$ cat config.mk
export PLATFORM = ihp-sg13g2
export DESIGN_NAME = i2s_stereo_tx
export DESIGN_NICKNAME = d
export VERILOG_FILES = /design/src/rtl/i2s_stereo_tx.sv
export SDC_FILE = /design/constraint.sdc
export NUM_CORES = 1
export LEC_CHECK = 0
export BUFFER_PORTS_ARGS = -buffer_cell sg13g2_buf_4
export CAP_MARGIN = 20
export CORE_MARGIN = 20
export CORE_UTILIZATION = 40
export DETAILED_ROUTE_END_ITERATION = 10
export HOLD_SLACK_MARGIN = 0.08
export PLACE_DENSITY = 0.72
export SLEW_MARGIN = 10
export SYNTH_ARGS = -nofsm -noshare
export SYNTH_HDL_FRONTEND = slang
export SYNTH_SLANG_ARGS = --single-unit
export TNS_END_PERCENT = 5
$ cat constraint.sdc
create_clock -name clk -period 1.91 [get_ports clk]
set_input_delay 0.2865 -clock clk [delete_from_list [all_inputs] [get_ports clk]]
set_output_delay 0.2865 -clock clk [all_outputs]
set_load 0.01 [all_outputs]
$ cat src/rtl/i2s_stereo_tx.sv
// Stereo I2S / left-justified serializer: s_clk, LR_clk and data_out are clk-domain registers; a frame starts 2*SCLK_DIV clk after enable.
// One-entry sample buffer (s_ready = buffer empty), reloaded at each frame start; silence and an underrun pulse when it is empty.
module i2s_stereo_tx #(
    parameter int DATA_W   = 16,
    parameter int SLOT_W   = 16,
    parameter int SCLK_DIV = 8,
    parameter int MODE     = 0
) (
    input  logic              clk,
    input  logic              rst,
    input  logic              en,
    input  logic              s_valid,
    output logic              s_ready,
    input  logic [DATA_W-1:0] s_left,
    input  logic [DATA_W-1:0] s_right,
    output logic              m_clk,
    output logic              s_clk,
    output logic              LR_clk,
    output logic              data_out,
    output logic              underrun
);
    localparam int FRAME_W = 2 * SLOT_W;
    localparam int DIV_W   = (SCLK_DIV > 1) ? $clog2(SCLK_DIV) : 1;
    localparam int K_W     = $clog2(FRAME_W);
    localparam logic [DIV_W-1:0] DIV_MAX = DIV_W'(SCLK_DIV - 1);
    localparam logic [K_W-1:0]   K_LAST  = K_W'(FRAME_W - 1);
    localparam logic [K_W-1:0]   K_SLOT  = K_W'(SLOT_W);
    localparam logic [K_W-1:0]   K_PRE   = K_W'(SLOT_W - 1);

    generate
        if (DATA_W < 8 || DATA_W > 32) begin : g_bad_data_w
            $error("DATA_W must be within 8..32");
        end
        if (SLOT_W < DATA_W) begin : g_bad_slot_w
            $error("SLOT_W must be >= DATA_W");
        end
        if (SCLK_DIV < 1) begin : g_bad_div
            $error("SCLK_DIV must be >= 1");
        end
        if (MODE != 0 && MODE != 1) begin : g_bad_mode
            $error("MODE must be 0 or 1");
        end
    endgenerate

    typedef enum logic [1:0] {ST_IDLE, ST_RUN, ST_DRAIN} state_t;

    state_t             state_q, state_d;
    logic [DIV_W-1:0]   div_q, div_d;
    logic [K_W-1:0]     k_q, k_d;
    logic               sclk_q, sclk_d, lr_q, lr_d, dout_q, dout_d, und_q, und_d;
    logic               full_q, full_d, mclk_q, rdy_q;
    logic [DATA_W-1:0]  buf_l_q, buf_l_d, buf_r_q, buf_r_d;
    logic [FRAME_W-1:0] sh_q, sh_d, frame_w;
    logic               tick, fall, load;

    function automatic logic [SLOT_W-1:0] slot_word(input logic [DATA_W-1:0] s);
        return SLOT_W'(s) << (SLOT_W - DATA_W);
    endfunction

    always_comb begin
        state_d = state_q;
        div_d   = div_q;
        k_d     = k_q;
        sclk_d  = sclk_q;
        lr_d    = lr_q;
        dout_d  = dout_q;
        und_d   = 1'b0;
        full_d  = full_q;
        buf_l_d = buf_l_q;
        buf_r_d = buf_r_q;
        sh_d    = sh_q;
        frame_w = sh_q;
        tick    = (div_q == DIV_MAX);
        fall    = 1'b0;
        load    = 1'b0;
        case (state_q)
            ST_IDLE: begin
                div_d  = '0;
                k_d    = '0;
                sclk_d = 1'b0;
                lr_d   = 1'b0;
                dout_d = 1'b0;
                if (en) state_d = ST_RUN;
            end
            default: begin
                state_d = en ? ST_RUN : ST_DRAIN;
                div_d   = tick ? '0 : div_q + 1'b1;
                if (tick) sclk_d = ~sclk_q;
                fall = tick && sclk_q;
                // A draining frame ends where the next one would have been loaded.
                if (fall && k_q == '0 && state_q == ST_DRAIN && !en) begin
                    state_d = ST_IDLE;
                    div_d   = '0;
                    k_d     = '0;
                    sclk_d  = 1'b0;
                    lr_d    = 1'b0;
                    dout_d  = 1'b0;
                end else if (fall) begin
                    load = (k_q == '0);
                    if (load) begin
                        frame_w = full_q ? {slot_word(buf_l_q), slot_word(buf_r_q)} : '0;
                        full_d  = 1'b0;
                        und_d   = ~full_q;
                    end
                    dout_d = frame_w[FRAME_W-1];
                    sh_d   = frame_w << 1;
                    lr_d   = (MODE == 1) ? (k_q >= K_SLOT) : (k_q != K_LAST && k_q >= K_PRE);
                    k_d    = (k_q == K_LAST) ? '0 : k_q + 1'b1;
                end
            end
        endcase
        // An accept can only happen while empty, so it never collides with a real transfer.
        if (s_valid && s_ready) begin
            full_d  = 1'b1;
            buf_l_d = s_left;
            buf_r_d = s_right;
        end
    end

    always_ff @(posedge clk or posedge rst) begin
        if (rst) begin
            state_q <= ST_IDLE;
            div_q   <= '0;
            k_q     <= '0;
            sclk_q  <= 1'b0;
            lr_q    <= 1'b0;
            dout_q  <= 1'b0;
            und_q   <= 1'b0;
            full_q  <= 1'b0;
            buf_l_q <= '0;
            buf_r_q <= '0;
            sh_q    <= '0;
            mclk_q  <= 1'b0;
            rdy_q   <= 1'b0;
        end else begin
            state_q <= state_d;
            div_q   <= div_d;
            k_q     <= k_d;
            sclk_q  <= sclk_d;
            lr_q    <= lr_d;
            dout_q  <= dout_d;
            und_q   <= und_d;
            full_q  <= full_d;
            buf_l_q <= buf_l_d;
            buf_r_q <= buf_r_d;
            sh_q    <= sh_d;
            mclk_q  <= ~mclk_q;
            rdy_q   <= 1'b1;
        end
    end

    assign s_ready  = rdy_q & ~full_q;
    assign m_clk    = mclk_q;
    assign s_clk    = sclk_q;
    assign LR_clk   = lr_q;
    assign data_out = dout_q;
    assign underrun = und_q;
endmodule

==> results of run 1 <==
==> worst register-to-register path, stage delays in order, from the launching register on <==
cell      delay, ps
dfrbpq_1        220
or2_1           140
or4_2           230
o21ai_1         180
buf_1           220
buf_2           200
mux2_1          190
==> cells by family after synthesis <==
group	share of synthesized area, %
AOI/OAI and AO/OA	0.959
xor gates and xnor gates	1.53
buffers and inverters	4.55
DFF	58.4
muxes	25.8
other	0.110
and+or+nand+nor	8.63
==> final timing paths <==
check	startpoint	end	slack, ps	cells past startpoint
hold reg to reg	m_clk$_DFF_PP0_	m_clk$_DFF_PP0_	250	1
max in group asynchronous	rst	buf_l_q[12]$_DFFE_PP0P_	1100	5
setup reg to reg	k_q[1]$_DFFE_PP0P_	sh_q[8]$_DFFE_PP0P_	410	6
min in group asynchronous	rst	sh_q[6]$_DFFE_PP0P_	250	2
setup / recovery	k_q[1]$_DFFE_PP0P_	sh_q[8]$_DFFE_PP0P_	410	6
hold / removal	s_left[3]	buf_l_q[3]$_DFFE_PP0P_	140	2
==> flip-flops by register name, summed over array words and instances, names as in the netlist <==
signal / cells
buf_l_q: 16
buf_r_q: 16
data_out: 1
div_q: 3
full_q: 1
k_q: 5
m_clk: 1
rdy_q: 1
s_clk: 1
sh_q: 31
state_q: 2
underrun: 1
==> cell type report <==
cell class | instances | share of cell area (%)
clock inverter | 1 | 0.0713
inverter | 5 | 0.357
clock buffer | 17 | 5.14
tie | 1 | 0.0951
multi-input combinational | 170 | 32.1
timing repair buffer | 78 | 11.6
sequential | 79 | 50.7
==> cell usage in the layout (no fill, tap or decap) <==
cell type | synthesis | routed
mux2_1 | 92 | 92
dfrbpq_1 | 79 | 79
buf_4 | 3 | 42
and2_1 | 32 | 32
buf_1 | 2 | 31
buf_8 | 8 | 16
nor2_1 | 10 | 10
inv_1 | 5 | 6
xor2_1 | 6 | 6
o21ai_1 | 5 | 5
buf_2 | 3 | 5
nand2_1 | 4 | 4
nand3_1 | 4 | 4
or2_1 | 3 | 3
nand4_1 | 3 | 3
a21oi_1 | 2 | 2
mux2_2 | 2 | 2
nor4_2 | 1 | 1
or4_2 | 1 | 1
nor2b_1 | 1 | 1
nor3_1 | 1 | 1
and4_1 | 1 | 1
xnor2_1 | 1 | 1
and3_1 | 1 | 1
dlygate4sd3_1 | 0 | 1
tiehi | 1 | 1
==> power by group <==
part | internal, W | switching, W
Sequential | 0.00261 | 0.0000954
Clock | 0.000632 | 0.000401
Combinational | 0.000362 | 0.000163
==> synth_stat cells (all sizes together), types with 2 or more instances <==
cell type / count
mux2: 94
dfrbpq: 79
and2: 32
buf: 16
nor2: 10
xor2: 6
inv: 5
o21ai: 5
nand2: 4
nand3: 4
nand4: 3
or2: 3
a21oi: 2
==> timing repair <==
item / 4_1_cts / 5_1_grt
resized for setup: 0 / 0
endpoints found under the hold margin: 2 / 0
hold buffers: 1 / 0
==> routing by layer <==
layer	track usage (%)	vias to the layer above	routed length, um
Metal1	-	1163	-
Metal5	0	-	0
Metal4	0	0	7
Metal2	11.7	963	4890
Metal3	8.12	4	4330
==> per-stage QoR <==
step / std cells / hold slack (ps) / setup slack [ps]
2_1_floorplan: 271 / 253 / 44.4
6_report: 351 / 139 / 414
3_5_place_dp: 332 / 239 / 405
4_1_cts: 351 / 119 / 399
3_3_place_gp: 332 / 239 / 509
5_1_grt: 351 / 97.0 / 303
==> results.toml, run 1 <==
[status]
status = "finished, violations left"
violations = "fanout limit"

[synth]
ys_seq_area_share_pct = 58.4
synthesis.area_mm2 = 0.00662
yosysTopAreaCell = "dfrbpq_1"
synth_warnings = 1
avgSynthCellArea_um2 = 24.4
ys_top_cells_by_area = "dfrbpq_1, mux2_1, and2_1"
synth_top_area_share_pct = 58.4
synthCells = 271
synth_seq_cells = 79
synth-main-ff-cell = "dfrbpq_1"
synth.distinct_cells = 25
syn-num-nets = 307

[timing]
fmax_ghz = 0.668
fin_skew_ps = 4.91
tightest_slew_ps = 296
grt_setup_unrepaired = "no"
final_hold_viol_count = 0
fin_setup_tns_ps = 0
setup_viol = 0
slew_headroom_pct = 88.2
drv_fanout = 1
fin_crit_ps = 1500
finalCritPeriodShare_pct = 78.3
slew_viol_final = 0

[clocking]
root_buffer = "buf_4"
htree_levels = 4
cts_buffer_depth = 2
clk_latency_ps = 340
cts_tree = "done"
postCtsSetupRepairBufs = 0
clk_pin_slew_ps = 30
cts_made_buffers = 17
cts.sink_count = 79

[global_route]
grt_start_max_net_pins = 17
grt_pass1_vias = 2427
overflow = 0
antenna_found_initial = 0
grt_pass1_wl_um = 15300
grt_usage_pct = 4.86

[placed_design]
gp_congestion = 0.492
dpl.hpwl_um = 7160
place_area_mm2 = 0.00722
portBuffers = 41

[finish]
fin_area_mm2 = 0.00763
antenna-diode-count = 0
nets = 388
seq_area_mm2 = 0.00387
drive_above_1_share_pct = 19.1
syn_to_final_growth_pct = 15.2
multi_input_area_mm2 = 0.00245
nFillCells = 896
final_util_pct = 47.7

[critical_path]
critPathTopFamily = "buffers and inverters"
critPathArrivalTime_ps = 1710
critPathSlowestCell = "or4_2"
worstPathRequired_ps = 2120
setup.worst_path.end_class = "register"
cp_max_fo = 8
crit_chain = "or2_1 > or4_2 > o21ai_1 > buf_1 > buf_2 > mux2_1"
path_class = "register to register"
crit_buf_inv = 2
critPathLaunchType = "register"
slowest_delay_ps = 230

[power_and_ir_drop]
total_power_w = 0.00426
p_leak_nw = 576
ir_drop_uv = 6610
powerDensity_mw_per_mm2 = 559

[die]
n_tap_cell = 0
io_pins = 42
die_area_mm2 = 0.0285
dieHeight_um = 169
coreArea_mm2 = 0.0160
placementRows = 33
die_w_um = 169
initial_core_util_pct = 41.4

[drt]
totalWireLength_um = 9220
drtIter0Drc = 60
post_drt_wl_per_cell_um = 26.3
routed-via-count = 2130
final_antenna_net_count = 0
viasPerCell = 6.07
drc = 0
firstDrtPassIters = 4

[flow_run]
max-cap-violations = 0

[min_path]
min_path_type = "primary input to register"
(Power assumes the default switching activity.)
==> run 2: changes to the inputs <==
PLACE_DENSITY = 0.7   (was 0.72)
clock period = 1.4 ns   (was 1.91 ns; I/O delays follow)
==> run 2 against run 1 <==
Compared with the run above: global-route usage is 0.13 points higher; the flow still finishes with violations (fanout limit); hold slack barely moved; first-iteration DRC count rose by 53%; final area up 7.6%; non-clock buffer count is 33 higher; worst setup slack got worse by 340 ps; clock-buffer cell count is the same; utilization rose by 3.6 points; via count increased by 1.9%; cell count up 9.4%; clock skew shrank 1.0 ps.
==> results.toml, run 2 (synthesis results as in run 1) <==
[power_and_ir_drop]
swShare_pct = 15.5
powerDensity_mw_per_mm2 = 716
ir_drop_uv = 4790
p_leak_nw = 558
power_switching_w = 0.000908
total_power_w = 0.00588
p_int_w = 0.00497
comb_power_share_pct = 13.2
pwr-share-seq_pct = 62.8
clkPwrFrac_pct = 24.0

[clocking]
clk_pin_slew_ps = 30
htree_levels = 4
cts_buffer_depth = 2
postCtsSetupRepairBufs = 0
cts_tree = "done"
clk_latency_ps = 330
root_buffer = "buf_4"
cts_made_buffers = 17
cts.sink_count = 79

[die]
placementRows = 33
n_tap_cell = 0
coreArea_mm2 = 0.0160
initial_core_util_pct = 41.4
dieHeight_um = 169
die_area_mm2 = 0.0285
die_w_um = 169
io_pins = 42

[status]
violations = "fanout limit"
status = "finished, violations left"

[placed_design]
portBuffers = 41
gp_congestion = 0.487
placed_cells = 333
dpl.hpwl_um = 7190
dpl_worst_slack_ps = 68.4

[drt]
final_antenna_net_count = 0
drtIter0Drc = 92
post_drt_wl_per_cell_um = 25.1
totalWireLength_um = 9640
routed-via-count = 2170
firstDrtPassIters = 4
drc = 0
viasPerCell = 5.65

[finish]
final_util_pct = 51.3
antenna-diode-count = 0
syn_to_final_growth_pct = 23.9
multi_input_area_mm2 = 0.00245
drive_above_1_share_pct = 20.6
final_common_cell = "mux2_1"
nFillCells = 825
nets = 421
seq_area_mm2 = 0.00387
largest_register_ffs = 31
mostFrequentLayoutCells = "mux2_1, dfrbpq_1, buf_4"
top_register = "sh_q"
top_regs = "sh_q: 31 flops, buf_l_q: 16 flops, buf_r_q: 16 flops"
stdcell_count = 384

[critical_path]
path_class = "register to register"
critPathArrivalTime_ps = 1530
slowest_delay_ps = 230
critPathLaunchType = "register"
r2r_slack_ps = 80
setup.worst_path.end_class = "register"
worstPathRequired_ps = 1610
critPathSlowestCell = "or4_2"
crit_buf_inv = 2
crit_chain = "or2_1 > or4_2 > o21ai_1 > buf_2 > buf_4 > mux2_1"
cp_max_fo = 8
critPathTopFamily = "simple AND/OR/NAND/NOR gates"

[timing]
finalCritPeriodShare_pct = 94.4
hold_ws_ps = 139
slew_headroom_pct = 88.2
setup_viol = 0
fin_crit_ps = 1320
tightest_slew_ps = 295
fin_skew_ps = 3.87
worst_slack_ps = 78.9
fmax_ghz = 0.757
final_hold_viol_count = 0
drv_fanout = 1
slew_viol_final = 0
grt_setup_unrepaired = "yes"

[global_route]
grt_usage_pct = 5.00
overflow = 0
grt_pass1_wl_um = 16000
antenna_found_initial = 0
grt_pass1_vias = 2534
grt_start_max_net_pins = 17

[flow_run]
max-cap-violations = 0

[min_path]
min_path_type = "primary input to asynchronous set/reset pin"
run 2: area by class of cell:
class,count,share of cell area (%)
Clock buffer,17,4.78
Clock inverter,1,0.0663
Inverter,5,0.354
Multi-Input combinational cell,170,29.8
Sequential cell,79,47.2
Tie cell,1,0.0884
Timing Repair Buffer,111,17.8
run 2: power by group through the flow:
| stage | Sequential [W] | Combinational [W] | Clock (W) |
|---|---|---|---|
| after floorplan | 0.00368 | 0.000591 | 0 |
| after global placement | 0.00373 | 0.000711 | 0 |
| after detailed placement | 0.00373 | 0.000718 | 0 |
| after CTS | 0.00370 | 0.000784 | 0.00144 |
| after global routing | 0.00372 | 0.000852 | 0.00152 |
| final | 0.00369 | 0.000775 | 0.00141 |
run 2: final timing paths:
path | start | endpoint | cells after the start
setup / recovery | k_q[1]$_DFFE_PP0P_ | sh_q[8]$_DFFE_PP0P_ | 6
setup reg to reg | k_q[1]$_DFFE_PP0P_ | sh_q[8]$_DFFE_PP0P_ | 6
hold reg to reg | m_clk$_DFF_PP0_ | m_clk$_DFF_PP0_ | 1
max in group asynchronous | rst | state_q[0]$_DFFE_PP0P_ | 5
min in group clk | m_clk$_DFF_PP0_ | m_clk$_DFF_PP0_ | 1
hold / removal | rst | sh_q[13]$_DFFE_PP0P_ | 2
run 2: timing repair:
action                                 in CTS  in global routing
gates resized for setup                     0                  2
setup endpoints to repair                   0                 21
endpoints found under the hold margin      34                  0
hold buffers                               33                  0
run 2: metal layers:
metal   routed length [um]  global-route usage, %  share of wire [%]  vias to the layer above
Metal1                   -                      -                  -                     1228
Metal3                4500                   8.48                 47                        8
Metal2                5120                   11.9                 53                      934
Metal4                  21                      0               0.22                        0
Metal5                   0                      0                  0                        -
run 2: per-stage QoR:
| stage | setup TNS (ps) | cell area (um^2) |
|---|---|---|
| 6_report | 0 | 8210 |
| 5_1_grt | -109 | 8210 |
| 4_1_cts | 0 | 8200 |
| 3_5_place_dp | 0 | 7260 |
| 3_3_place_gp | 0 | 7260 |
| 2_1_floorplan | 0 | 6630 |
==> run 3: changes to the inputs <==
BUFFER_PORTS_ARGS = -buffer_cell sg13g2_buf_2   (was -buffer_cell sg13g2_buf_4)
CTS_BUF_LIST = sg13g2_buf_8 sg13g2_buf_16   (was default)
==> run 3 against run 2 <==
Compared with the run above: the run still ends with fanout limit unresolved; clock power increased by 70%; via count decreased by 3.5%; sequential share of layout area increased by 2.2 points; total power increased by 16%; sequential power about the same; largest power group unchanged; final area decreased by 4.4%; die area unchanged; flip-flop and latch count unchanged; critical path type unchanged; global-route usage decreased by 0.15 points; clock-buffer cell count unchanged; highest routed layer unchanged; first-iteration DRC count decreased by 20%.
==> results.toml, run 3 (synthesis results as in run 1) <==
[critical_path]
critPathSlowestCell = "or4_2"
path_class = "register to register"
critPathLaunchType = "register"
slowest_delay_ps = 230
crit_chain = "or2_1 > or4_2 > o21ai_1 > buf_2 > buf_4 > mux2_1"
reg2reg_from = "k_q[1]$_DFFE_PP0P_"
cp-startpoint = "k_q[1]$_DFFE_PP0P_"
worstPathRequired_ps = 1570
setup.worst_path.end_class = "register"
cp_max_fo = 8
critPathArrivalTime_ps = 1510

[clocking]
cts.sink_count = 79
cts_buffer_depth = 2
clk_pin_slew_ps = 30
clk_latency_ps = 290
cts_made_buffers = 17
root_buffer = "buf_8"
cts_tree = "done"
postCtsSetupRepairBufs = 0
htree_levels = 4

[global_route]
grt_start_max_net_pins = 17
grt_usage_pct = 4.85
grt_pass1_vias = 2443
antenna_found_initial = 0
grt_pass1_wl_um = 15300
overflow = 0

[placed_design]
place_area_mm2 = 0.00706
gp_congestion = 0.487
portBuffers = 41
dpl.hpwl_um = 7160

[die]
die_area_mm2 = 0.0285
n_tap_cell = 0
coreArea_mm2 = 0.0160
placementRows = 33
initial_core_util_pct = 41.4
die_w_um = 169
io_pins = 42
dieHeight_um = 169

[timing]
grt_setup_unrepaired = "no"
fin_setup_tns_ps = 0
fin_crit_ps = 1340
fin_skew_ps = 8.05
fmax_ghz = 0.748
finalCritPeriodShare_pct = 95.5
setup_viol = 0
hold_ws_ps = 109
tightest_slew_ps = 242
drv_fanout = 1
final_hold_viol_count = 0
slew_viol_final = 0
slew_headroom_pct = 90.3

[finish]
antenna-diode-count = 0
drive_above_1_share_pct = 22.9
mostFrequentLayoutCells = "mux2_1, dfrbpq_1, buf_2"
top_register = "sh_q"
largest_register_ffs = 31
syn_to_final_growth_pct = 18.4
fin_area_mm2 = 0.00785
nets = 387
final_common_cell = "mux2_1"
top_regs = "sh_q: 31 flops, buf_l_q: 16 flops, buf_r_q: 16 flops"
nFillCells = 875

[status]
violations = "fanout limit"
status = "finished, violations left"

[power_and_ir_drop]
powerDensity_mw_per_mm2 = 865
swShare_pct = 15.3
p_leak_nw = 570
power_switching_w = 0.00104
comb_power_share_pct = 10.3
ir_drop_uv = 7770
clkPwrFrac_pct = 35.3
pwr-share-seq_pct = 54.4
p_int_w = 0.00575

[drt]
post_drt_wl_per_cell_um = 26.8
drc = 0
final_antenna_net_count = 0
firstDrtPassIters = 4
totalWireLength_um = 9370
viasPerCell = 5.98
routed-via-count = 2093
drtIter0Drc = 74

[min_path]
min_from = "s_left[9]"
min_path_type = "primary input to register"

[flow_run]
max-cap-violations = 0
-- run 3: power by group through the flow --
stage                     clock [W]  sequential (W)  combinational (W)
final                       0.00240         0.00370           0.000697
after global routing        0.00252         0.00373           0.000771
after CTS                   0.00244         0.00371           0.000706
after detailed placement          0         0.00374           0.000694
after global placement            0         0.00373           0.000688
after floorplan                   0         0.00368           0.000591
-- run 3: worst max-delay path: cells and delay by family (launching register included) --
family,cells,cell delay [ps]
multiplexers,1,170
AO/OA/AOI/OAI,1,140
buffers and inverters,2,330
AND/OR/NAND/NOR,2,360
flip-flops,1,210
-- run 3: final cells by class --
| class | instances | area [um^2] | share of cell area [%] |
|---|---|---|---|
| sequential | 79 | 3870 | 49.3 |
| multi-input combinational | 170 | 2450 | 31.2 |
| clock buffer | 17 | 749 | 9.55 |
| timing repair buffer | 77 | 738 | 9.41 |
| inverter | 5 | 29.0 | 0.370 |
| tie | 1 | 7.26 | 0.0925 |
| clock inverter | 1 | 5.44 | 0.0694 |
-- run 3: per-layer routing --
layer | track usage, % | vias up | wire [um] | part of all wire, %
Metal1 | - | 1172 | - | -
Metal2 | 11.4 | 915 | 4940 | 53
Metal3 | 8.31 | 6 | 4390 | 47
Metal4 | 0 | 0 | 32 | 0.34
Metal5 | 0 | - | 0 | 0
-- run 3: per-stage QoR --
step,worst slack [ps],util (%),cells,power [W]
after floorplan,246,-,271,0.00427
after global placement,111,44.2,331,0.00442
after detailed placement,60.8,44.2,331,0.00443
after CTS,46.2,49.0,350,0.00686
after global routing,1.17,49.1,350,0.00702
final,63.1,49.1,350,0.00679
-- run 3: path summary, 6_finish.rpt --
path | end | slack (ps) | cells after the start
max | sh_q[12]$_DFFE_PP0P_ | 60 | 6
max in group asynchronous | rdy_q$_DFF_PP0_ | 750 | 4
min | buf_l_q[9]$_DFFE_PP0P_ | 110 | 2
max reg2reg | sh_q[12]$_DFFE_PP0P_ | 60 | 6
min in group asynchronous | sh_q[16]$_DFFE_PP0P_ | 190 | 2
min reg2reg | m_clk$_DFF_PP0_ | 240 | 1
-- run 3: repair_timing --
item,CTS,global route
endpoints found under the setup margin,0,20
endpoints found under the hold margin,2,0
gates resized for setup,0,3
hold buffers,1,0
